The PDK used here is IHP SG13G2 with a modified .lib file: the timing, capacitance and power values were changed, while the .lef, .gds and wire RC files are unchanged. All results below are for the modified .lib, and differ from what the original PDK gives.

--- src/rtl/serial_add_seq.sv ---
// Bit-serial adder sequencer: one full-adder slice (two half adders + carry OR), LSB-first.
// Optional SERIAL_SUB_EN adds a 'sub' port that turns the slice into a subtractor.
module serial_add_seq #(
    parameter int WIDTH = 4
) (
    input  logic             clk,
    input  logic             rst,
    input  logic             start,
    input  logic [WIDTH-1:0] op_a,
    input  logic [WIDTH-1:0] op_b,
    output logic             busy,
    output logic             done,
    output logic [WIDTH-1:0] sum,
    output logic             cout
`ifdef SERIAL_SUB_EN
    ,
    input  logic             sub
`endif
);

    localparam int CW = (WIDTH > 1) ? $clog2(WIDTH) : 1;
    localparam logic [CW-1:0] LAST = CW'(WIDTH - 1);

    typedef enum logic [1:0] {
        IDLE = 2'd0,
        RUN  = 2'd1,
        DONE = 2'd2
    } state_t;

    state_t state, state_next;

    logic [WIDTH-1:0] a_sr, b_sr;
    logic [CW-1:0]    cnt;
    logic             carry;
    logic             load, step;
    logic             a_bit, b_bit, carry_init;
    logic             h1_s, h1_c, h2_c, s_bit, c_next;

`ifdef SERIAL_SUB_EN
    logic sub_r;

    always_ff @(posedge clk) begin
        if (rst)       sub_r <= 1'b0;
        else if (load) sub_r <= sub;
    end

    assign b_bit      = b_sr[0] ^ sub_r;
    assign carry_init = sub;
`else
    assign b_bit      = b_sr[0];
    assign carry_init = 1'b0;
`endif

    assign a_bit  = a_sr[0];
    assign h1_s   = a_bit ^ b_bit;
    assign h1_c   = a_bit & b_bit;
    assign s_bit  = h1_s ^ carry;
    assign h2_c   = h1_s & carry;
    assign c_next = h1_c | h2_c;

    always_ff @(posedge clk) begin
        if (rst) state <= IDLE;
        else     state <= state_next;
    end

    always_comb begin
        state_next = state;
        load       = 1'b0;
        step       = 1'b0;
        busy       = 1'b0;
        done       = 1'b0;
        case (state)
            IDLE: begin
                if (start) begin
                    load       = 1'b1;
                    state_next = RUN;
                end
            end
            RUN: begin
                busy = 1'b1;
                step = 1'b1;
                if (cnt == LAST) state_next = DONE;
            end
            DONE: begin
                done = 1'b1;
                if (start) begin
                    load       = 1'b1;
                    state_next = RUN;
                end else begin
                    state_next = IDLE;
                end
            end
            default: state_next = IDLE;
        endcase
    end

    // Result shifts in MSB-first so after WIDTH steps bit 0 sits at sum[0].
    always_ff @(posedge clk) begin
        if (rst) begin
            a_sr  <= '0;
            b_sr  <= '0;
            cnt   <= '0;
            carry <= 1'b0;
            sum   <= '0;
            cout  <= 1'b0;
        end else if (load) begin
            a_sr  <= op_a;
            b_sr  <= op_b;
            cnt   <= '0;
            carry <= carry_init;
            sum   <= '0;
            cout  <= 1'b0;
        end else if (step) begin
            a_sr  <= {1'b0, a_sr[WIDTH-1:1]};
            b_sr  <= {1'b0, b_sr[WIDTH-1:1]};
            carry <= c_next;
            sum   <= {s_bit, sum[WIDTH-1:1]};
            if (cnt == LAST) cout <= c_next;
            else             cnt  <= cnt + 1'b1;
        end
    end

endmodule

--- config.mk ---
export PLATFORM = ihp-sg13g2
export DESIGN_NAME = serial_add_seq
export DESIGN_NICKNAME = d
export VERILOG_FILES = /design/src/rtl/serial_add_seq.sv
export SDC_FILE = /design/constraint.sdc
export NUM_CORES = 1
export LEC_CHECK = 0
export BUFFER_PORTS_ARGS = -buffer_cell sg13g2_buf_4
export CAP_MARGIN = 15
export CORE_MARGIN = 24
export CORE_UTILIZATION = 28
export CTS_BUF_LIST = sg13g2_buf_8
export CTS_CLUSTER_SIZE = 4
export DETAILED_ROUTE_END_ITERATION = 10
export GPL_ROUTABILITY_DRIVEN = 0
export LIB_FILES = /design/modified/sg13g2_stdcell_typ_1p20V_25C.lib
export SLEW_MARGIN = 20
export SYNTH_ARGS = -nofsm -noshare
export SYNTH_HDL_FRONTEND = slang
export SYNTH_SLANG_ARGS = --single-unit
--- constraint.sdc ---
create_clock -name clk -period 1.6 [get_ports clk]
set_input_delay 0.08 -clock clk [delete_from_list [all_inputs] [get_ports clk]]
set_output_delay 0.08 -clock clk [all_outputs]
set_load 0.005 [all_outputs]
--- ihp-sg13g2_excerpts/config.mk ---
# Some lines of ihp-sg13g2/config.mk
# A value set with ?= is a default, which the design's own settings replace.
export DONT_USE_CELLS += \
sg13g2_lgcp_1 \
sg13g2_sighold \
sg13g2_slgcp_1 \
sg13g2_dfrbp_2
export IO_PLACER_V ?= Metal2
export IO_PLACER_H ?= Metal3
export CORE_MARGIN ?= 17.5
export PLACE_DENSITY ?= 0.65
export MIN_ROUTING_LAYER    ?= Metal2
export MAX_ROUTING_LAYER    ?= Metal5
--- ihp-sg13g2_excerpts/tech.lef ---
# Some lines of ihp-sg13g2/lef/sg13g2_tech.lef
LAYER Metal1
  TYPE ROUTING ;
  DIRECTION HORIZONTAL ;
  PITCH 0.42 ;
  WIDTH 0.16 ;
END Metal1
LAYER Metal2
  TYPE ROUTING ;
  DIRECTION VERTICAL ;
  PITCH 0.48 ;
  WIDTH 0.20 ;
END Metal2
LAYER Metal3
  TYPE ROUTING ;
  DIRECTION HORIZONTAL ;
  PITCH 0.42 ;
  WIDTH 0.20 ;
END Metal3
LAYER Metal4
  TYPE ROUTING ;
  DIRECTION VERTICAL ;
  PITCH 0.48 ;
  WIDTH 0.20 ;
END Metal4
LAYER Metal5
  TYPE ROUTING ;
  DIRECTION HORIZONTAL ;
  PITCH 0.42 ;
  WIDTH 0.20 ;
END Metal5
# Some lines of ihp-sg13g2/lef/sg13g2_stdcell.lef
SITE CoreSite
  CLASS CORE ;
  SIZE 0.48 BY 3.78 ;
END CoreSite
--- ihp-sg13g2_excerpts/setRC.tcl ---
# Some lines of ihp-sg13g2/setRC.tcl
# kohm/um and pF/um, for estimates until the routed wires are extracted.
set_layer_rc -layer Metal2 -resistance 2.53519E-03 -capacitance 1.69121E-04
set_layer_rc -layer Metal3 -resistance 1.54329E-03 -capacitance 1.82832E-04
set_layer_rc -layer Metal4 -resistance 6.31424E-04 -capacitance 1.66454E-04
set_layer_rc -layer Metal5 -resistance 6.84051E-04 -capacitance 8.57431E-05
set_wire_rc -signal -resistance 2.07259E-03 -capacitance 1.73072E-04
set_wire_rc -clock -resistance 2.48603E-03 -capacitance 1.44812E-04
--- ihp-sg13g2_excerpts/modified/cells.lib ---
/* Modified .lib (not the original IHP SG13G2 values) */
/* An excerpt, not the whole library; the values are the modified ones that the flow read. It holds,
   for a selection of cell families, the type with the most instances after synthesis of run 1. Some
   cells of the worst setup path after synthesis of run 1 are included. Some of that path's arcs
   have their delay table, with only the index points near the path's slews and loads. Where several
   tables fit an arc's edges, the slowest sets its delay; tables that set no delay on this path are
   left out. The other tables are samples, cut to their first index points. Other cells, attributes
   and tables are omitted. */
/* /design/modified/sg13g2_stdcell_typ_1p20V_25C.lib (modified) */
library (sg13g2_stdcell_typ_1p20V_25C) {
  delay_model : table_lookup;
  capacitive_load_unit (1,pf);
  leakage_power_unit : "1pW";
  time_unit : "1ns";
  voltage_unit : "1V";
  input_threshold_pct_fall : 50;
  input_threshold_pct_rise : 50;
  nom_voltage : 1.2;
  output_threshold_pct_fall : 50;
  output_threshold_pct_rise : 50;
  slew_lower_threshold_pct_fall : 20;
  slew_lower_threshold_pct_rise : 20;
  slew_upper_threshold_pct_fall : 80;
  slew_upper_threshold_pct_rise : 80;
  power_lut_template (POWER_7x7ds1) {
    variable_1 : input_transition_time;
    variable_2 : total_output_net_capacitance;
  }
  lu_table_template (TIMING_DELAY_7x7ds1) {
    variable_1 : input_net_transition;
    variable_2 : total_output_net_capacitance;
  }
  power_lut_template (passive_POWER_7x1ds1) {
    variable_1 : input_transition_time;
  }
  cell (sg13g2_a21oi_1) {
    area : 9.072;
    cell_leakage_power : 48.0803;
    pin (Y) {
      direction : "output";
      function : "!((A1*A2)+B1)";
      timing () {
        related_pin : "A1";
        timing_sense : negative_unate;
        timing_type : combinational;
        cell_rise (TIMING_DELAY_7x7ds1) {
          index_1 ("0.0186, 0.0966");
          index_2 ("0.001, 0.0234, 0.039");
          values ( \
            "0.0788091, 0.300221, 0.451476", \
            "0.122048, 0.354752, 0.50672" \
          );
        }
      }
      internal_power () {
        related_pin : "B1";
        rise_power (POWER_7x7ds1) {
          index_1 ("0.0186, 0.0966, 0.174");
          index_2 ("0.001, 0.0234");
          values ( \
            "0.00310874, 0.003729", \
            "0.00302634, 0.00338401", \
            "0.00323981, 0.0032779" \
          );
        }
      }
    }
    pin (A1) {
      direction : "input";
      capacitance : 0.0036167;
      rise_capacitance : 0.0035831;
      fall_capacitance : 0.0036503;
    }
    pin (A2) {
      direction : "input";
      capacitance : 0.00365939;
      rise_capacitance : 0.00371498;
      fall_capacitance : 0.00360379;
    }
    pin (B1) {
      direction : "input";
      capacitance : 0.00345395;
      rise_capacitance : 0.00353856;
      fall_capacitance : 0.00336935;
    }
  }
  cell (sg13g2_and2_1) {
    area : 9.072;
    cell_leakage_power : 88.0704;
    pin (X) {
      direction : "output";
      function : "(A*B)";
      timing () {
        related_pin : "A";
        timing_sense : positive_unate;
        timing_type : combinational;
        cell_rise (TIMING_DELAY_7x7ds1) {
          index_1 ("0.0186, 0.0966, 0.174");
          index_2 ("0.001, 0.0234, 0.039");
          values ( \
            "0.125302, 0.255305, 0.337904", \
            "0.186141, 0.317983, 0.400438", \
            "0.226065, 0.359469, 0.442351" \
          );
        }
      }
    }
    pin (A) {
      direction : "input";
      capacitance : 0.00264426;
      rise_capacitance : 0.00264614;
      fall_capacitance : 0.00264237;
    }
    pin (B) {
      direction : "input";
      capacitance : 0.00263756;
      rise_capacitance : 0.00269308;
      fall_capacitance : 0.00258205;
    }
  }
  cell (sg13g2_buf_2) {
    area : 9.072;
    cell_leakage_power : 98.0343;
    pin (X) {
      direction : "output";
      function : "A";
      timing () {
        related_pin : "A";
        timing_sense : positive_unate;
        timing_type : combinational;
        cell_rise (TIMING_DELAY_7x7ds1) {
          index_1 ("0.0186, 0.0966, 0.174");
          index_2 ("0.001, 0.0468, 0.078");
          values ( \
            "0.0588717, 0.132512, 0.178465", \
            "0.0981838, 0.172959, 0.218862", \
            "0.12362, 0.19995, 0.245924" \
          );
        }
      }
    }
    pin (A) {
      direction : "input";
      capacitance : 0.00261926;
      rise_capacitance : 0.002663;
      fall_capacitance : 0.00257552;
    }
  }
  cell (sg13g2_dfrbpq_1) {
    area : 48.9888;
    cell_leakage_power : 239.943;
    pin (Q) {
      direction : "output";
      function : "IQ";
      timing () {
        related_pin : "CLK";
        timing_sense : non_unate;
        timing_type : rising_edge;
        cell_fall (TIMING_DELAY_7x7ds1) {
          index_1 ("0.0186, 0.0966, 0.174");
          index_2 ("0.001, 0.0234, 0.039");
          values ( \
            "0.168171, 0.227939, 0.265667", \
            "0.209164, 0.26907, 0.306947", \
            "0.236723, 0.296597, 0.334433" \
          );
        }
      }
    }
    pin (CLK) {
      direction : "input";
      capacitance : 0.00238192;
      rise_capacitance : 0.00255364;
      fall_capacitance : 0.00218159;
      internal_power () {
        rise_power (passive_POWER_7x1ds1) {
          index_1 ("0.0186, 0.0966");
          values ( \
            "0.0180063, 0.0173766" \
          );
        }
      }
    }
    pin (D) {
      direction : "input";
      capacitance : 0.00122087;
      rise_capacitance : 0.0012122;
      fall_capacitance : 0.00122956;
    }
    pin (RESET_B) {
      direction : "input";
      capacitance : 0.00437453;
      rise_capacitance : 0.00438307;
      fall_capacitance : 0.00436741;
    }
    ff (IQ,IQN) {
      clear : "RESET_B'";
      clocked_on : "CLK";
      next_state : "D";
    }
  }
  cell (sg13g2_inv_4) {
    area : 10.8864;
    cell_leakage_power : 163.728;
    pin (Y) {
      direction : "output";
      function : "!(A)";
      timing () {
        related_pin : "A";
        timing_sense : negative_unate;
        timing_type : combinational;
        cell_rise (TIMING_DELAY_7x7ds1) {
          index_1 ("0.0966, 0.174, 0.3294");
          index_2 ("0.001, 0.0936, 0.156");
          values ( \
            "0.0360366, 0.147116, 0.199416", \
            "0.0440462, 0.185994, 0.24458", \
            "0.0533072, 0.246144, 0.319935" \
          );
        }
      }
    }
    pin (A) {
      direction : "input";
      capacitance : 0.00987457;
      rise_capacitance : 0.0100516;
      fall_capacitance : 0.00969742;
    }
  }
  cell (sg13g2_mux2_1) {
    area : 18.144;
    cell_leakage_power : 110.853;
    pin (X) {
      direction : "output";
      function : "(!S*A0)+(S*A1)";
      timing () {
        related_pin : "S";
        timing_sense : negative_unate;
        timing_type : combinational;
        when : "(A0 * !A1)";
        cell_fall (TIMING_DELAY_7x7ds1) {
          index_1 ("0.0186, 0.0966");
          index_2 ("0.001, 0.0234, 0.039");
          values ( \
            "0.241176, 0.35615, 0.419011", \
            "0.299266, 0.414115, 0.477188" \
          );
        }
      }
    }
    pin (A0) {
      direction : "input";
      capacitance : 0.00319763;
      rise_capacitance : 0.00324646;
      fall_capacitance : 0.00314879;
    }
    pin (A1) {
      direction : "input";
      capacitance : 0.0033173;
      rise_capacitance : 0.00336594;
      fall_capacitance : 0.00326867;
    }
    pin (S) {
      direction : "input";
      capacitance : 0.00580786;
      rise_capacitance : 0.00586108;
      fall_capacitance : 0.00575463;
    }
  }
  cell (sg13g2_nand2_1) {
    area : 7.2576;
    cell_leakage_power : 55.247;
    pin (Y) {
      direction : "output";
      function : "!(A*B)";
    }
    pin (A) {
      direction : "input";
      capacitance : 0.00282821;
      rise_capacitance : 0.00286909;
      fall_capacitance : 0.00278734;
    }
    pin (B) {
      direction : "input";
      capacitance : 0.00291856;
      rise_capacitance : 0.00303411;
      fall_capacitance : 0.002803;
    }
  }
  cell (sg13g2_nand2b_2) {
    area : 14.5152;
    pin (Y) {
      direction : "output";
      function : "!(!A_N*B)";
      timing () {
        related_pin : "A_N";
        timing_sense : positive_unate;
        timing_type : combinational;
        cell_fall (TIMING_DELAY_7x7ds1) {
          index_1 ("0.0186, 0.0966, 0.174");
          index_2 ("0.001, 0.0468");
          values ( \
            "0.138952, 0.310584", \
            "0.201939, 0.373941", \
            "0.245089, 0.419209" \
          );
        }
      }
    }
    pin (A_N) {
      direction : "input";
      capacitance : 0.00215569;
      rise_capacitance : 0.00218745;
      fall_capacitance : 0.00212393;
    }
    pin (B) {
      direction : "input";
      capacitance : 0.00550335;
      rise_capacitance : 0.00559421;
      fall_capacitance : 0.00541248;
    }
  }
  cell (sg13g2_nor2_1) {
    area : 7.2576;
    cell_leakage_power : 38.974;
    pin (Y) {
      direction : "output";
      function : "!(A+B)";
      timing () {
        related_pin : "B";
        timing_sense : negative_unate;
        timing_type : combinational;
        cell_rise (TIMING_DELAY_7x7ds1) {
          index_1 ("0.0186, 0.0966, 0.174");
          index_2 ("0.001, 0.0234, 0.039");
          values ( \
            "0.0687608, 0.325695, 0.500475", \
            "0.113138, 0.394185, 0.569159", \
            "0.137108, 0.458711, 0.636182" \
          );
        }
      }
      internal_power () {
        related_pin : "B";
        rise_power (POWER_7x7ds1) {
          index_1 ("0.0186, 0.0966, 0.174");
          index_2 ("0.001, 0.0234, 0.039");
          values ( \
            "0.00206115, 0.00244667, 0.00244898", \
            "0.00198418, 0.00221294, 0.00224572", \
            "0.00212636, 0.00219253, 0.0022101" \
          );
        }
      }
    }
    pin (A) {
      direction : "input";
      capacitance : 0.00291905;
      rise_capacitance : 0.00289169;
      fall_capacitance : 0.00294641;
    }
    pin (B) {
      direction : "input";
      capacitance : 0.0028023;
      rise_capacitance : 0.00287306;
      fall_capacitance : 0.00273153;
    }
  }
  cell (sg13g2_nor3_2) {
    area : 16.3296;
    pin (Y) {
      direction : "output";
      function : "!(A+B+C)";
      timing () {
        related_pin : "C";
        timing_sense : negative_unate;
        timing_type : combinational;
        cell_fall (TIMING_DELAY_7x7ds1) {
          index_1 ("0.0966, 0.174");
          index_2 ("0.001, 0.0468");
          values ( \
            "0.0841776, 0.235634", \
            "0.105518, 0.303022" \
          );
        }
      }
    }
    pin (A) {
      direction : "input";
      capacitance : 0.0055293;
      rise_capacitance : 0.00546615;
      fall_capacitance : 0.00559245;
    }
    pin (B) {
      direction : "input";
      capacitance : 0.00552173;
      rise_capacitance : 0.00552014;
      fall_capacitance : 0.0055233;
    }
    pin (C) {
      direction : "input";
      capacitance : 0.00534898;
      rise_capacitance : 0.00551342;
      fall_capacitance : 0.00518452;
    }
  }
  cell (sg13g2_o21ai_1) {
    area : 9.072;
    cell_leakage_power : 83.5824;
    pin (Y) {
      direction : "output";
      function : "!((A1+A2)*B1)";
      timing () {
        related_pin : "A1";
        timing_sense : negative_unate;
        timing_type : combinational;
        cell_rise (TIMING_DELAY_7x7ds1) {
          index_1 ("0.0186, 0.0966");
          index_2 ("0.001, 0.0234");
          values ( \
            "0.0775361, 0.259407", \
            "0.110604, 0.296997" \
          );
        }
      }
    }
    pin (A1) {
      direction : "input";
      capacitance : 0.00411329;
      rise_capacitance : 0.0042263;
      fall_capacitance : 0.00400028;
    }
    pin (A2) {
      direction : "input";
      capacitance : 0.00407553;
      rise_capacitance : 0.0043036;
      fall_capacitance : 0.00384747;
    }
    pin (B1) {
      direction : "input";
      capacitance : 0.00391575;
      rise_capacitance : 0.00402554;
      fall_capacitance : 0.00380596;
    }
  }
  cell (sg13g2_tiehi) {
    area : 7.2576;
    cell_leakage_power : 19.7425;
    pin (L_HI) {
      direction : "output";
      function : "1";
    }
  }
  cell (sg13g2_xnor2_1) {
    area : 14.5152;
    cell_leakage_power : 144.128;
    pin (Y) {
      direction : "output";
      function : "!(A^B)";
      timing () {
        related_pin : "A";
        timing_sense : non_unate;
        timing_type : combinational;
        cell_rise (TIMING_DELAY_7x7ds1) {
          index_1 ("0.0186, 0.0966, 0.174");
          index_2 ("0.001, 0.0234");
          values ( \
            "0.0614676, 0.210649", \
            "0.0925897, 0.246999", \
            "0.111923, 0.278395" \
          );
        }
      }
    }
    pin (A) {
      direction : "input";
      capacitance : 0.00522826;
      rise_capacitance : 0.00525913;
      fall_capacitance : 0.0051974;
    }
    pin (B) {
      direction : "input";
      capacitance : 0.00473213;
      rise_capacitance : 0.00475194;
      fall_capacitance : 0.00471232;
    }
  }
}
The following results are with the modified .lib, not the original.
---- Use of the excerpt's cells after synthesis of run 1 ----
cells by type
  library cell                   number  area of all instances (um^2)
  dfrbpq_1                       18      881.8
  nor2_1                         18      130.6
  a21oi_1                        12      108.9
  nand2_1                        12      87.1
  buf_2                          3       27.2
  mux2_1                         2       36.3
  nand2b_2                       2       29.0
  xnor2_1                        2       29.0
  and2_1                         2       18.1
  o21ai_1                        2       18.1
  nor3_2                         1       16.3
  inv_4                          1       10.9
  tiehi                          1       7.3
  types not in the excerpt (10)  15      150.6
  total                          91      1551.3

---- Cell delays on the worst setup path before layout of run 1 ----
Ideal clock, no wire load.
start of the path
  path kind ............................... reg2reg
  launch clock arrival .................... 0.0000 ns
arcs
  library cell  arc     edge in and out  slew at the input (ns)  load capacitance (pF)  cell delay (ns)  output arrival (ns)
  dfrbpq_1      CLK->Q  rise->fall       0.0000                  0.0043                 0.1671           0.1671
  nand2b_2      A_N->Y  fall->fall       0.0260                  0.0236                 0.2294           0.3966
  inv_4         A->Y    fall->rise       0.1476                  0.0221                 0.0713           0.4678
  mux2_1        S->X    rise->fall       0.0589                  0.0027                 0.2801           0.7479
  nor2_1        B->Y    fall->rise       0.0606                  0.0055                 0.1470           0.8949
  nor3_2        C->Y    rise->fall       0.1378                  0.0012                 0.0964           0.9914
at the end point
  arrival time ............................ 0.9914 ns
  required time ........................... 1.4481 ns
  path slack .............................. 0.4567 ns

The following results are with the modified .lib, not the original.
==> results of run 1 <==
==> kinds of logic after synthesis <==
family / count (synthesis) / share of synthesized area (%)
AND/OR/NAND/NOR: 48 / 26.67
flip-flops: 18 / 56.84
AO/OA/AOI/OAI: 15 / 8.887
buffers and inverters: 5 / 2.924
XOR/XNOR: 2 / 1.871
multiplexers: 2 / 2.339
other: 1 / 0.4678
==> per-layer routing <==
layer	wire (µm)	up-vias	track usage [%]	part of all wire [%]
Metal1	-	389	-	-
Metal2	1563	290	7.035	58
Metal3	1132	2	3.793	42
Metal4	12	0	0	0.44
Metal5	0	-	0	0
==> final timing paths <==
check             cells after the start      end  slack (ns)
hold reg to reg                       2     cout        0.40
setup reg to reg                      5  a_sr[2]        0.24
setup / recovery                      5  a_sr[2]        0.24
hold / removal                        2  a_sr[0]        0.12
==> worst max-delay path, delay by kind of cell, from the launching register on <==
kind                   cells  cell delay [ns]
and+or+nand+nor            3             0.52
muxes                      1             0.25
DFF                        1             0.23
buffers and inverters      1             0.18
==> Yosys cell counts, types with 2 or more instances <==
library cell / instances / area share (%)
dfrbpq_1: 18 / 57
nor2_1: 18 / 8.4
a21oi_1: 12 / 7.0
nand2_1: 12 / 5.6
nor3_1: 4 / 2.3
buf_2: 3 / 1.8
nor4_1: 3 / 2.1
and2_1: 2 / 1.2
mux2_1: 2 / 2.3
nand2b_2: 2 / 1.9
o21ai_1: 2 / 1.2
xnor2_1: 2 / 1.9
==> state kept, by name, indices dropped and copies added, names as in the netlist <==
name	cells
a_sr	4
b_sr	4
carry	1
cnt	2
cout	1
state	2
sum	4
==> metrics by stage <==
stage | power [mW] | hold slack, ns | setup WS, ns
after floorplan | 1.105 | 0.2565 | 0.4567
after global placement | 1.134 | 0.2782 | 0.3031
after detailed placement | 1.136 | 0.2773 | 0.2455
after CTS | 1.486 | 0.1228 | 0.2282
after global routing | 1.516 | 0.1458 | 0.1085
final | 1.477 | 0.1236 | 0.2429
==> report_power, final <==
| group | switching, mW | internal (mW) |
|---|---|---|
| sequential | 0.0100 | 1.04 |
| combinational | 0.0418 | 0.0390 |
| clock | 0.116 | 0.234 |
| total | 0.167 | 1.31 |
==> layout by cell type (no fill, tap or decap), drive strengths merged <==
cell,synthesis,final
a21oi,12,12
a22oi,1,1
and2,2,2
buf,4,27
dfrbpq,18,18
inv,1,3
mux2,2,2
nand2,12,12
nand2b,3,3
nand3,1,1
nand3b,1,1
nand4,1,1
nor2,18,18
nor2b,2,2
nor3,5,5
nor4,3,3
o21ai,2,2
tiehi,1,18
xnor2,2,2
==> final cells by class <==
cell class | instances | area [µm²]
clock buffer | 5 | 117.9
fill | 362 | 3290
inverter | 1 | 10.89
tie | 18 | 130.6
timing repair buffer | 22 | 284.9
sequential | 18 | 881.8
multi-input combinational | 67 | 616.9
clock inverter | 2 | 10.89
==> run_results.csv, run 1 <==
group,metric,value,unit
logic_synthesis,ys_seq_elements,18,
sta,hold_viol,0,
cells_and_area,finalNetCount,144,
die,tap_cells,0,
sta,setup_viol,0,
power_and_ir_drop,power_leakage,76.78,nW
die,core.rowCount,19,
place,hpwl,2126,µm
power_and_ir_drop,vdd.ir_drop.worst,4.255,mV
cells_and_area,num_antenna_cells,0,
logic_synthesis,synthFlopType,"dfrbpq_1",
sta,fin_skew,0.002814,ns
clock_network,ctsHoldBuffers,0,
cells_and_area,area.growth.synth_to_final,32.40,%
clock_network,cts_resized,0,
sta,tns,0,ns
die,io_pins,18,
place,place_area,1925,µm²
worst_setup_path,critPathKind,"flip-flop to flip-flop",
clock_network,clkSlewWorstSetupHoldPaths,0.02,ns
clock_network,cts.sinks,18,
clock_network,tritoncts,"done",
clock_network,postCtsSetupRepairBufs,0,
logic_synthesis,yosysWarnings,1,
worst_setup_path,crit_arrival,1.33,ns
clock_network,cts_buffers,5,
clock_network,clk_path_buf_depth,2,
hold_path,hp-start,"rst",
sta,drv_fanout,0,
drt,routedWlPerCell,20.36,µm
worst_setup_path,slowest_stage,"nand2b_2",
drt,wirelength,2708,µm
sta,layout_min_cycle_time,1.357,ns
logic_synthesis,syn_inst,91,
logic_synthesis,yosysSeqAreaShare,56.84,%
drt,avgViaCountPerCell,5.120,
sta,slew_headroom,88.18,%
place,port_buffers,17,
global_routing,grt_usage,2.610,%
drt,ant_nets,0,
worst_setup_path,path_cells,"nand2b_2, buf_2, mux2_1, nor2_1, nor3_1",
place,placed_cells,126,
cells_and_area,utilization,38.44,%
sta,slew_viol_final,0,
global_routing,grt_start_max_net_pins,9,
power_and_ir_drop,pwr_density_cell,719.0,nW/µm²
hold_path,hold_path.class,"input port to flip-flop",
die,core,5343,µm²
worst_setup_path,required,1.57,ns
clock_network,clk_latency,0.15,ns
logic_synthesis,ys_types,23,
die,die_h,122.4,µm
logic_synthesis,avgSynthCellArea,17.05,µm²
global_routing,grt_pass1_vias,675,
drt,dr.first_iter.drc_count,11,
global_routing,grt_remaining_overflow,0,
worst_setup_path,critPathMaxStageDelay,0.25,ns
logic_synthesis,syn_area,1551,µm²
drt,vias,681,
die,die_x,122.4,µm
die,initial_utilization,29.03,%
worst_setup_path,crit_path_end_kind,"flip-flop",
sta,rsz0062_at_grt,"false",
worst_setup_path,startpoint_type,"flip-flop",
sta,worst_slew_pin_slew,0.2963,ns
job,maxCapViolCount,0,
cells_and_area,drive_gt1_share,21.05,%
status,status,"completed",
worst_setup_path,cp_max_fo,8,
global_routing,antenna_found_initial,0,
cells_and_area,final_cells,133,
sta,max_freq,0.7369,GHz
global_routing,grt_pass1_wl,4291,µm
worst_setup_path,crit_start,"state[0]",
drt,drc,0,
die,dieArea,14990,µm²
sta,fin_crit_sh,84.82,%
clock_network,cts.htree.levels,2,
drt,firstDrtPassIters,2,
worst_setup_path,r2r_start,"state[0]",
clock_network,clockRootBuffer,"buf_8",
cells_and_area,fin_area,2054,µm²
(Power assumes the default switching activity.)
==> run 2: changes to the inputs <==
--- a/config.mk
+++ b/config.mk
@@ -5,6 +5,7 @@
 export SDC_FILE = /design/constraint.sdc
 export NUM_CORES = 1
 export LEC_CHECK = 0
+export ABC_AREA = 1
 export BUFFER_PORTS_ARGS = -buffer_cell sg13g2_buf_4
 export CAP_MARGIN = 15
 export CORE_MARGIN = 24
==> constraint.sdc (replaced) <==
create_clock -name clk -period 1.15 [get_ports clk]
set_input_delay 0.0575 -clock clk [delete_from_list [all_inputs] [get_ports clk]]
set_output_delay 0.0575 -clock clk [all_outputs]
set_load 0.005 [all_outputs]
The following results are with the modified .lib, not the original.
==> run_results.csv, run 2 <==
group,metric,value,unit
global_routing,antenna_found_initial,0,
drt,ant_nets,0,
cells_and_area,fill_cells,352,
logic_synthesis,ys_seq_elements,18,
sta,slew_viol_final,0,
sta,hold_viol,0,
global_routing,grt_pass1_vias,754,
hold_path,min_to,"b_sr[3]",
sta,setup_viol,0,
sta,rsz0062_at_grt,"false",
sta,slew_headroom,92.61,%
power_and_ir_drop,vdd.ir_drop.worst,5.454,mV
power_and_ir_drop,switching_share,12.43,%
worst_setup_path,crit_arrival,0.99,ns
worst_setup_path,crit_path_end_kind,"output pin",
power_and_ir_drop,p_switching,0.2661,mW
place,hpwl,2202,µm
job,maxCapViolCount,0,
power_and_ir_drop,seqPwrFrac,69.2,%
clock_network,clk_latency,0.15,ns
sta,fin_crit_sh,91.24,%
die,die_x,124.8,µm
worst_setup_path,required,1.09,ns
hold_path,hold_depth,2,
clock_network,ctsHoldBuffers,0,
drt,vias,751,
global_routing,grt_pass1_wl,4420,µm
sta,layout_min_cycle_time,1.049,ns
cells_and_area,final_common_cell,"inv_1",
place,placed_cells,154,
cells_and_area,layout_common_cells,"28 x inv_1, 21 x o21ai_1, 19 x buf_4, 18 x tiehi, 17 x dfrbpq_1",
die,core,5481,µm²
worst_setup_path,cp_max_fo,8,
clock_network,clkSlewWorstSetupHoldPaths,0.03,ns
drt,drc,0,
clock_network,clk_path_buf_depth,2,
worst_setup_path,r2r_start,"state[1]",
sta,fin_skew,0.003492,ns
sta,tns,0,ns
global_routing,grt_remaining_overflow,0,
logic_synthesis,avgSynthCellArea,14.47,µm²
logic_synthesis,synthFlopType,"dfrbpq_1",
die,tap_cells,0,
logic_synthesis,synthTopCellsByCount,"26 x inv_1, 21 x o21ai_1, 18 x dfrbpq_1",
cells_and_area,num_antenna_cells,0,
power_and_ir_drop,pwr_density_cell,944.0,nW/µm²
drt,routedWlPerCell,16.64,µm
worst_setup_path,worstRegToRegCells,8,
logic_synthesis,synth_top_area_share,53.47,%
sta,max_freq,0.9531,GHz
logic_synthesis,ys_types,15,
sta,holdWs,0.07470,ns
clock_network,clockRootBuffer,"buf_8",
status,status,"completed",
hold_path,hp-start,"rst",
clock_network,cts.htree.levels,2,
sta,worst_slew_pin_slew,0.1852,ns
die,die_h,124.8,µm
drt,avgViaCountPerCell,4.524,
drt,metal3_length,1198,µm
drt,wirelength,2763,µm
worst_setup_path,reg2reg_slack,0.11,ns
clock_network,tritoncts,"done",
die,initial_utilization,30.09,%
clock_network,cts_buffers,5,
power_and_ir_drop,p_comb_share,7.9,%
logic_synthesis,synth_area_leaders,"dfrbpq_1 53%, o21ai_1 12%, inv_1 8.6%",
drt,wl_metal2,1509,µm
drt,dr.first_iter.drc_count,40,
power_and_ir_drop,power_leakage,78.59,nW
cells_and_area,finalNetCount,177,
die,dieArea,15560,µm²
cells_and_area,regArea,883.6,µm²
power_and_ir_drop,clockPowerShare,22.9,%
place,place_area,2070,µm²
global_routing,grt_usage,2.672,%
logic_synthesis,syn_inst,114,
cells_and_area,final_cells,166,
hold_path,hold_path.class,"input port to flip-flop",
worst_setup_path,r2r-end,"b_sr[1]",
logic_synthesis,synth_top_area_cell,"dfrbpq_1",
power_and_ir_drop,intPower,1.875,mW
cells_and_area,fin_area,2268,µm²
cells_and_area,drive_gt1_share,24.10,%
drt,wl_metal4,55,µm
sta,drv_fanout,0,
cells_and_area,reg_top3,"a_sr x4, b_sr x4, sum x4",
drt,firstDrtPassIters,4,
cells_and_area,area.growth.synth_to_final,37.51,%
global_routing,grt_start_max_net_pins,9,
logic_synthesis,yosysMostFrequentCell,"inv_1",
worst_setup_path,startpoint_type,"flip-flop",
clock_network,cts.sinks,18,
logic_synthesis,yosysSeqAreaShare,53.47,%
cells_and_area,multi_input_area,558.8,µm²
worst_setup_path,critPathKind,"flip-flop to output pin",
die,io_pins,18,
logic_synthesis,yosysWarnings,1,
logic_synthesis,syn_area,1649,µm²
die,core.rowCount,19,
place,port_buffers,17,
-- run 2: cell types whose count changed after synthesis, moves of 3 or more --
| cell | change |
|---|---|
| a21oi_1 | -4 |
| nand2_2 | +4 |
| o21ai_1 | +19 |
| inv_1 | +26 |
| nand2_1 | +4 |
| inv_2 | +4 |
| nor3_1 | -4 |
| nor2_1 | -15 |
| nand2b_1 | +3 |
| nor4_1 | -3 |
-- run 2: final cells by class --
cell class              instances  area share (%)
flip-flops and latches         18           38.96
tie cells                      18           5.760
clock buffers                   5           5.200
multi-input cells              62           24.64
repair buffers                 29           16.32
inverters                      32           8.640
clock inverters                 2          0.4800
-- run 2: what timing repair did --
action | 4_1_cts | 5_1_grt
setup endpoints to repair | 0 | 5
setup buffers | 0 | 5
resized for setup | 0 | 5
-- run 2: worst max-delay path by stage --
stage | startpoint | to | depth (start not counted)
4_1_cts | state[0] | busy | 6
5_1_grt | state[1] | busy | 7
6_report | state[0] | busy | 6
3_5_place_dp | state[0] | b_sr[2] | 8
3_3_place_gp | state[0] | b_sr[2] | 8
2_1_floorplan | state[0] | b_sr[2] | 8
-- run 2: worst max-delay path, cell delays in order (launching register included) --
cell	delay, ns
dfrbpq_2	0.22
nand2_2	0.09
buf_4	0.11
buf_2	0.13
inv_2	0.09
buf_2	0.12
buf_4	0.10
-- run 2: routing by layer --
layer / global-route usage (%) / part of all wire [%]
Metal2: 6.702 / 55
Metal3: 4.262 / 43
Metal4: 0 / 2.0
Metal5: 0 / 0
-- run 2: stage by stage --
stage | worst slack [ns] | power [mW] | util (%)
after CTS | 0.008982 | 2.141 | 40.12
after floorplan | 0.1277 | 1.583 | -
after global placement | 0.03067 | 1.645 | 37.77
after global routing | 0.005352 | 2.210 | 41.38
after detailed placement | 0.01684 | 1.647 | 37.77
final | 0.1008 | 2.141 | 41.38
-- run 2: cells by family (layout without fill, tap and decap cells) --
family,after synthesis,after routing,synth area share [%]
compound gates,29,29,15.95
xor+xnor,2,2,1.760
buf+inv,33,68,12.21
flops,18,18,53.47
other cells,1,18,0.4400
simple gates,31,31,16.17
-- run 2: power by group through the flow --
stage / clock network [mW] / registers (mW) / logic, mW
floorplan: 0 / 1.49 / 0.0958
global placement: 0 / 1.49 / 0.155
detailed placement: 0 / 1.49 / 0.156
CTS: 0.504 / 1.48 / 0.157
global route: 0.536 / 1.48 / 0.190
finish: 0.490 / 1.48 / 0.170
==> run 3: changes to the inputs <==
--- a/config.mk
+++ b/config.mk
@@ -6,7 +6,8 @@
 export NUM_CORES = 1
 export LEC_CHECK = 0
 export ABC_AREA = 1
-export BUFFER_PORTS_ARGS = -buffer_cell sg13g2_buf_4
+export ABC_CLOCK_PERIOD_IN_PS = 1150
+export BUFFER_PORTS_ARGS = -buffer_cell sg13g2_buf_2
 export CAP_MARGIN = 15
 export CORE_MARGIN = 24
 export CORE_UTILIZATION = 28
==> constraint.sdc (replaced) <==
create_clock -name clk -period 1.15 [get_ports clk]
set_input_delay 0.23 -clock clk [delete_from_list [all_inputs] [get_ports clk]]
set_output_delay 0.23 -clock clk [all_outputs]
set_load 0.005 [all_outputs]
The following results are with the modified .lib, not the original.
==> run_results.csv, run 3 (synthesis gave the netlist of run 2 again) <==
group,metric,value,unit
status,status,"completed",
worst_setup_path,cp_max_fo,5,
cells_and_area,area.growth.synth_to_final,30.47,%
clock_network,cts.sinks,18,
die,io_pins,18,
worst_setup_path,critPathMaxStageDelay,0.21,ns
clock_network,clk_path_buf_depth,2,
drt,drc,0,
drt,dr.first_iter.drc_count,42,
clock_network,ctsHoldBuffers,0,
global_routing,grt_pass1_vias,721,
global_routing,antenna_found_initial,0,
worst_setup_path,critPathKind,"flip-flop to flip-flop",
clock_network,clk_latency,0.15,ns
drt,metal3_length,1203,µm
sta,setup_viol,0,
sta,timing.final.ws_setup,0.08435,ns
worst_setup_path,crit_path_end_kind,"flip-flop",
drt,avgViaCountPerCell,4.567,
worst_setup_path,reg2reg_slack,0.08,ns
clock_network,clkSlewWorstSetupHoldPaths,0.03,ns
place,port_buffers,17,
die,dieArea,15560,µm²
cells_and_area,final_common_cell,"inv_1",
drt,wl_metal4,2,µm
power_and_ir_drop,pwr_density_cell,982.6,nW/µm²
clock_network,cts_buffers,5,
sta,slew_headroom,92.22,%
place,pre_cts_ws,0.007597,ns
cells_and_area,reg_top3,"a_sr x4, b_sr x4, sum x4",
cells_and_area,final_cells,164,
clock_network,cts.htree.levels,2,
die,initial_utilization,30.09,%
sta,drv_fanout,0,
power_and_ir_drop,power_leakage,78.80,nW
drt,routedWlPerCell,16.54,µm
sta,fin_skew,0.001296,ns
die,die_h,124.8,µm
worst_setup_path,crit_family,"simple AND/OR/NAND/NOR gates",
clock_network,tritoncts,"done",
worst_setup_path,crit_arrival,1.09,ns
drt,firstDrtPassIters,4,
place,hpwl,2196,µm
cells_and_area,finalNetCount,175,
die,core,5481,µm²
sta,max_freq,0.9384,GHz
global_routing,grt_pass1_wl,4262,µm
clock_network,clockRootBuffer,"buf_8",
sta,worst_slew_pin_slew,0.1951,ns
drt,ant_nets,0,
sta,hold_viol,0,
die,tap_cells,0,
die,die_x,124.8,µm
job,maxCapViolCount,0,
sta,layout_min_cycle_time,1.066,ns
worst_setup_path,required,1.17,ns
worst_setup_path,path_cells,"inv_4, nand2_2, buf_8, buf_1, o21ai_1, nand3b_1, inv_1",
global_routing,grt_start_max_net_pins,9,
worst_setup_path,path_buf_inv,4,
cells_and_area,num_antenna_cells,0,
power_and_ir_drop,vdd.ir_drop.worst,3.799,mV
sta,rsz0062_at_grt,"true",
cells_and_area,drive_gt1_share,22.56,%
cells_and_area,fill_cells,366,
hold_path,hold_path.class,"input port to flip-flop",
worst_setup_path,startpoint_type,"flip-flop",
drt,wl_metal2,1506,µm
sta,fin_crit_sh,92.67,%
cells_and_area,layout_common_cells,"28 x inv_1, 21 x o21ai_1, 18 x tiehi, 17 x dfrbpq_1, 17 x buf_2",
sta,slew_viol_final,0,
drt,wirelength,2712,µm
sta,tns,0,ns
drt,vias,749,
worst_setup_path,slowest_stage,"dfrbpq_2",
die,core.rowCount,19,
global_routing,grt_usage,2.614,%
place,placed_cells,155,
global_routing,grt_remaining_overflow,0,
run 3: cell count changes in the layout (fill, tap and decap cells not counted), sizes merged:
cell | before | now
buf | 34 | 32
run 3: what timing repair did:
item / CTS / global route
cloned: 0 / 0
setup buffers: 1 / 1
pin swaps: 1 / 2
endpoints found under the setup margin: 1 / 2
gates resized for setup: 0 / 3
run 3: power by group:
part | total (mW) | switching, mW | internal [mW]
clock network | 0.481 | 0.156 | 0.325
logic | 0.153 | 0.0849 | 0.0678
registers | 1.48 | 0.0140 | 1.47
total | 2.11 | 0.255 | 1.86
run 3: metal layers:
layer / vias to the layer above / track usage [%] / part of all wire, %
Metal5: - / 0 / 0
Metal4: 0 / 0 / 0.074
Metal3: 2 / 4.170 / 44
Metal2: 298 / 6.554 / 56
Metal1: 449 / - / -
run 3: final cells by class:
| class | instances | area [µm²] | area share [%] |
|---|---|---|---|
| Clock inverter | 2 | 10.89 | 0.5059 |
| Timing Repair Buffer | 27 | 257.6 | 11.97 |
| Tie cell | 18 | 130.6 | 6.071 |
| Sequential cell | 18 | 883.6 | 41.06 |
| Inverter | 32 | 192.3 | 8.938 |
| Clock buffer | 5 | 117.9 | 5.481 |
| Multi-Input combinational cell | 62 | 558.8 | 25.97 |
run 3: metrics by stage:
step / hold slack (ns) / instance area [µm²] / utilization (%) / total power, mW
2_1_floorplan: 0.2990 / 1773 / - / 1.583
3_3_place_gp: 0.3503 / 1983 / 36.18 / 1.633
3_5_place_dp: 0.3602 / 1983 / 36.18 / 1.635
4_1_cts: 0.2430 / 2126 / 38.80 / 2.128
5_1_grt: 0.2532 / 2152 / 39.26 / 2.180
6_report: 0.2475 / 2152 / 39.26 / 2.114
run 3: path summary, 6_finish.rpt:
check / start / to / cells past startpoint
setup / recovery: state[0] / b_sr[1] / 7
setup reg to reg: state[0] / b_sr[1] / 7
hold reg to reg: sum[0] / sum[0] / 2
hold / removal: rst / b_sr[3] / 2
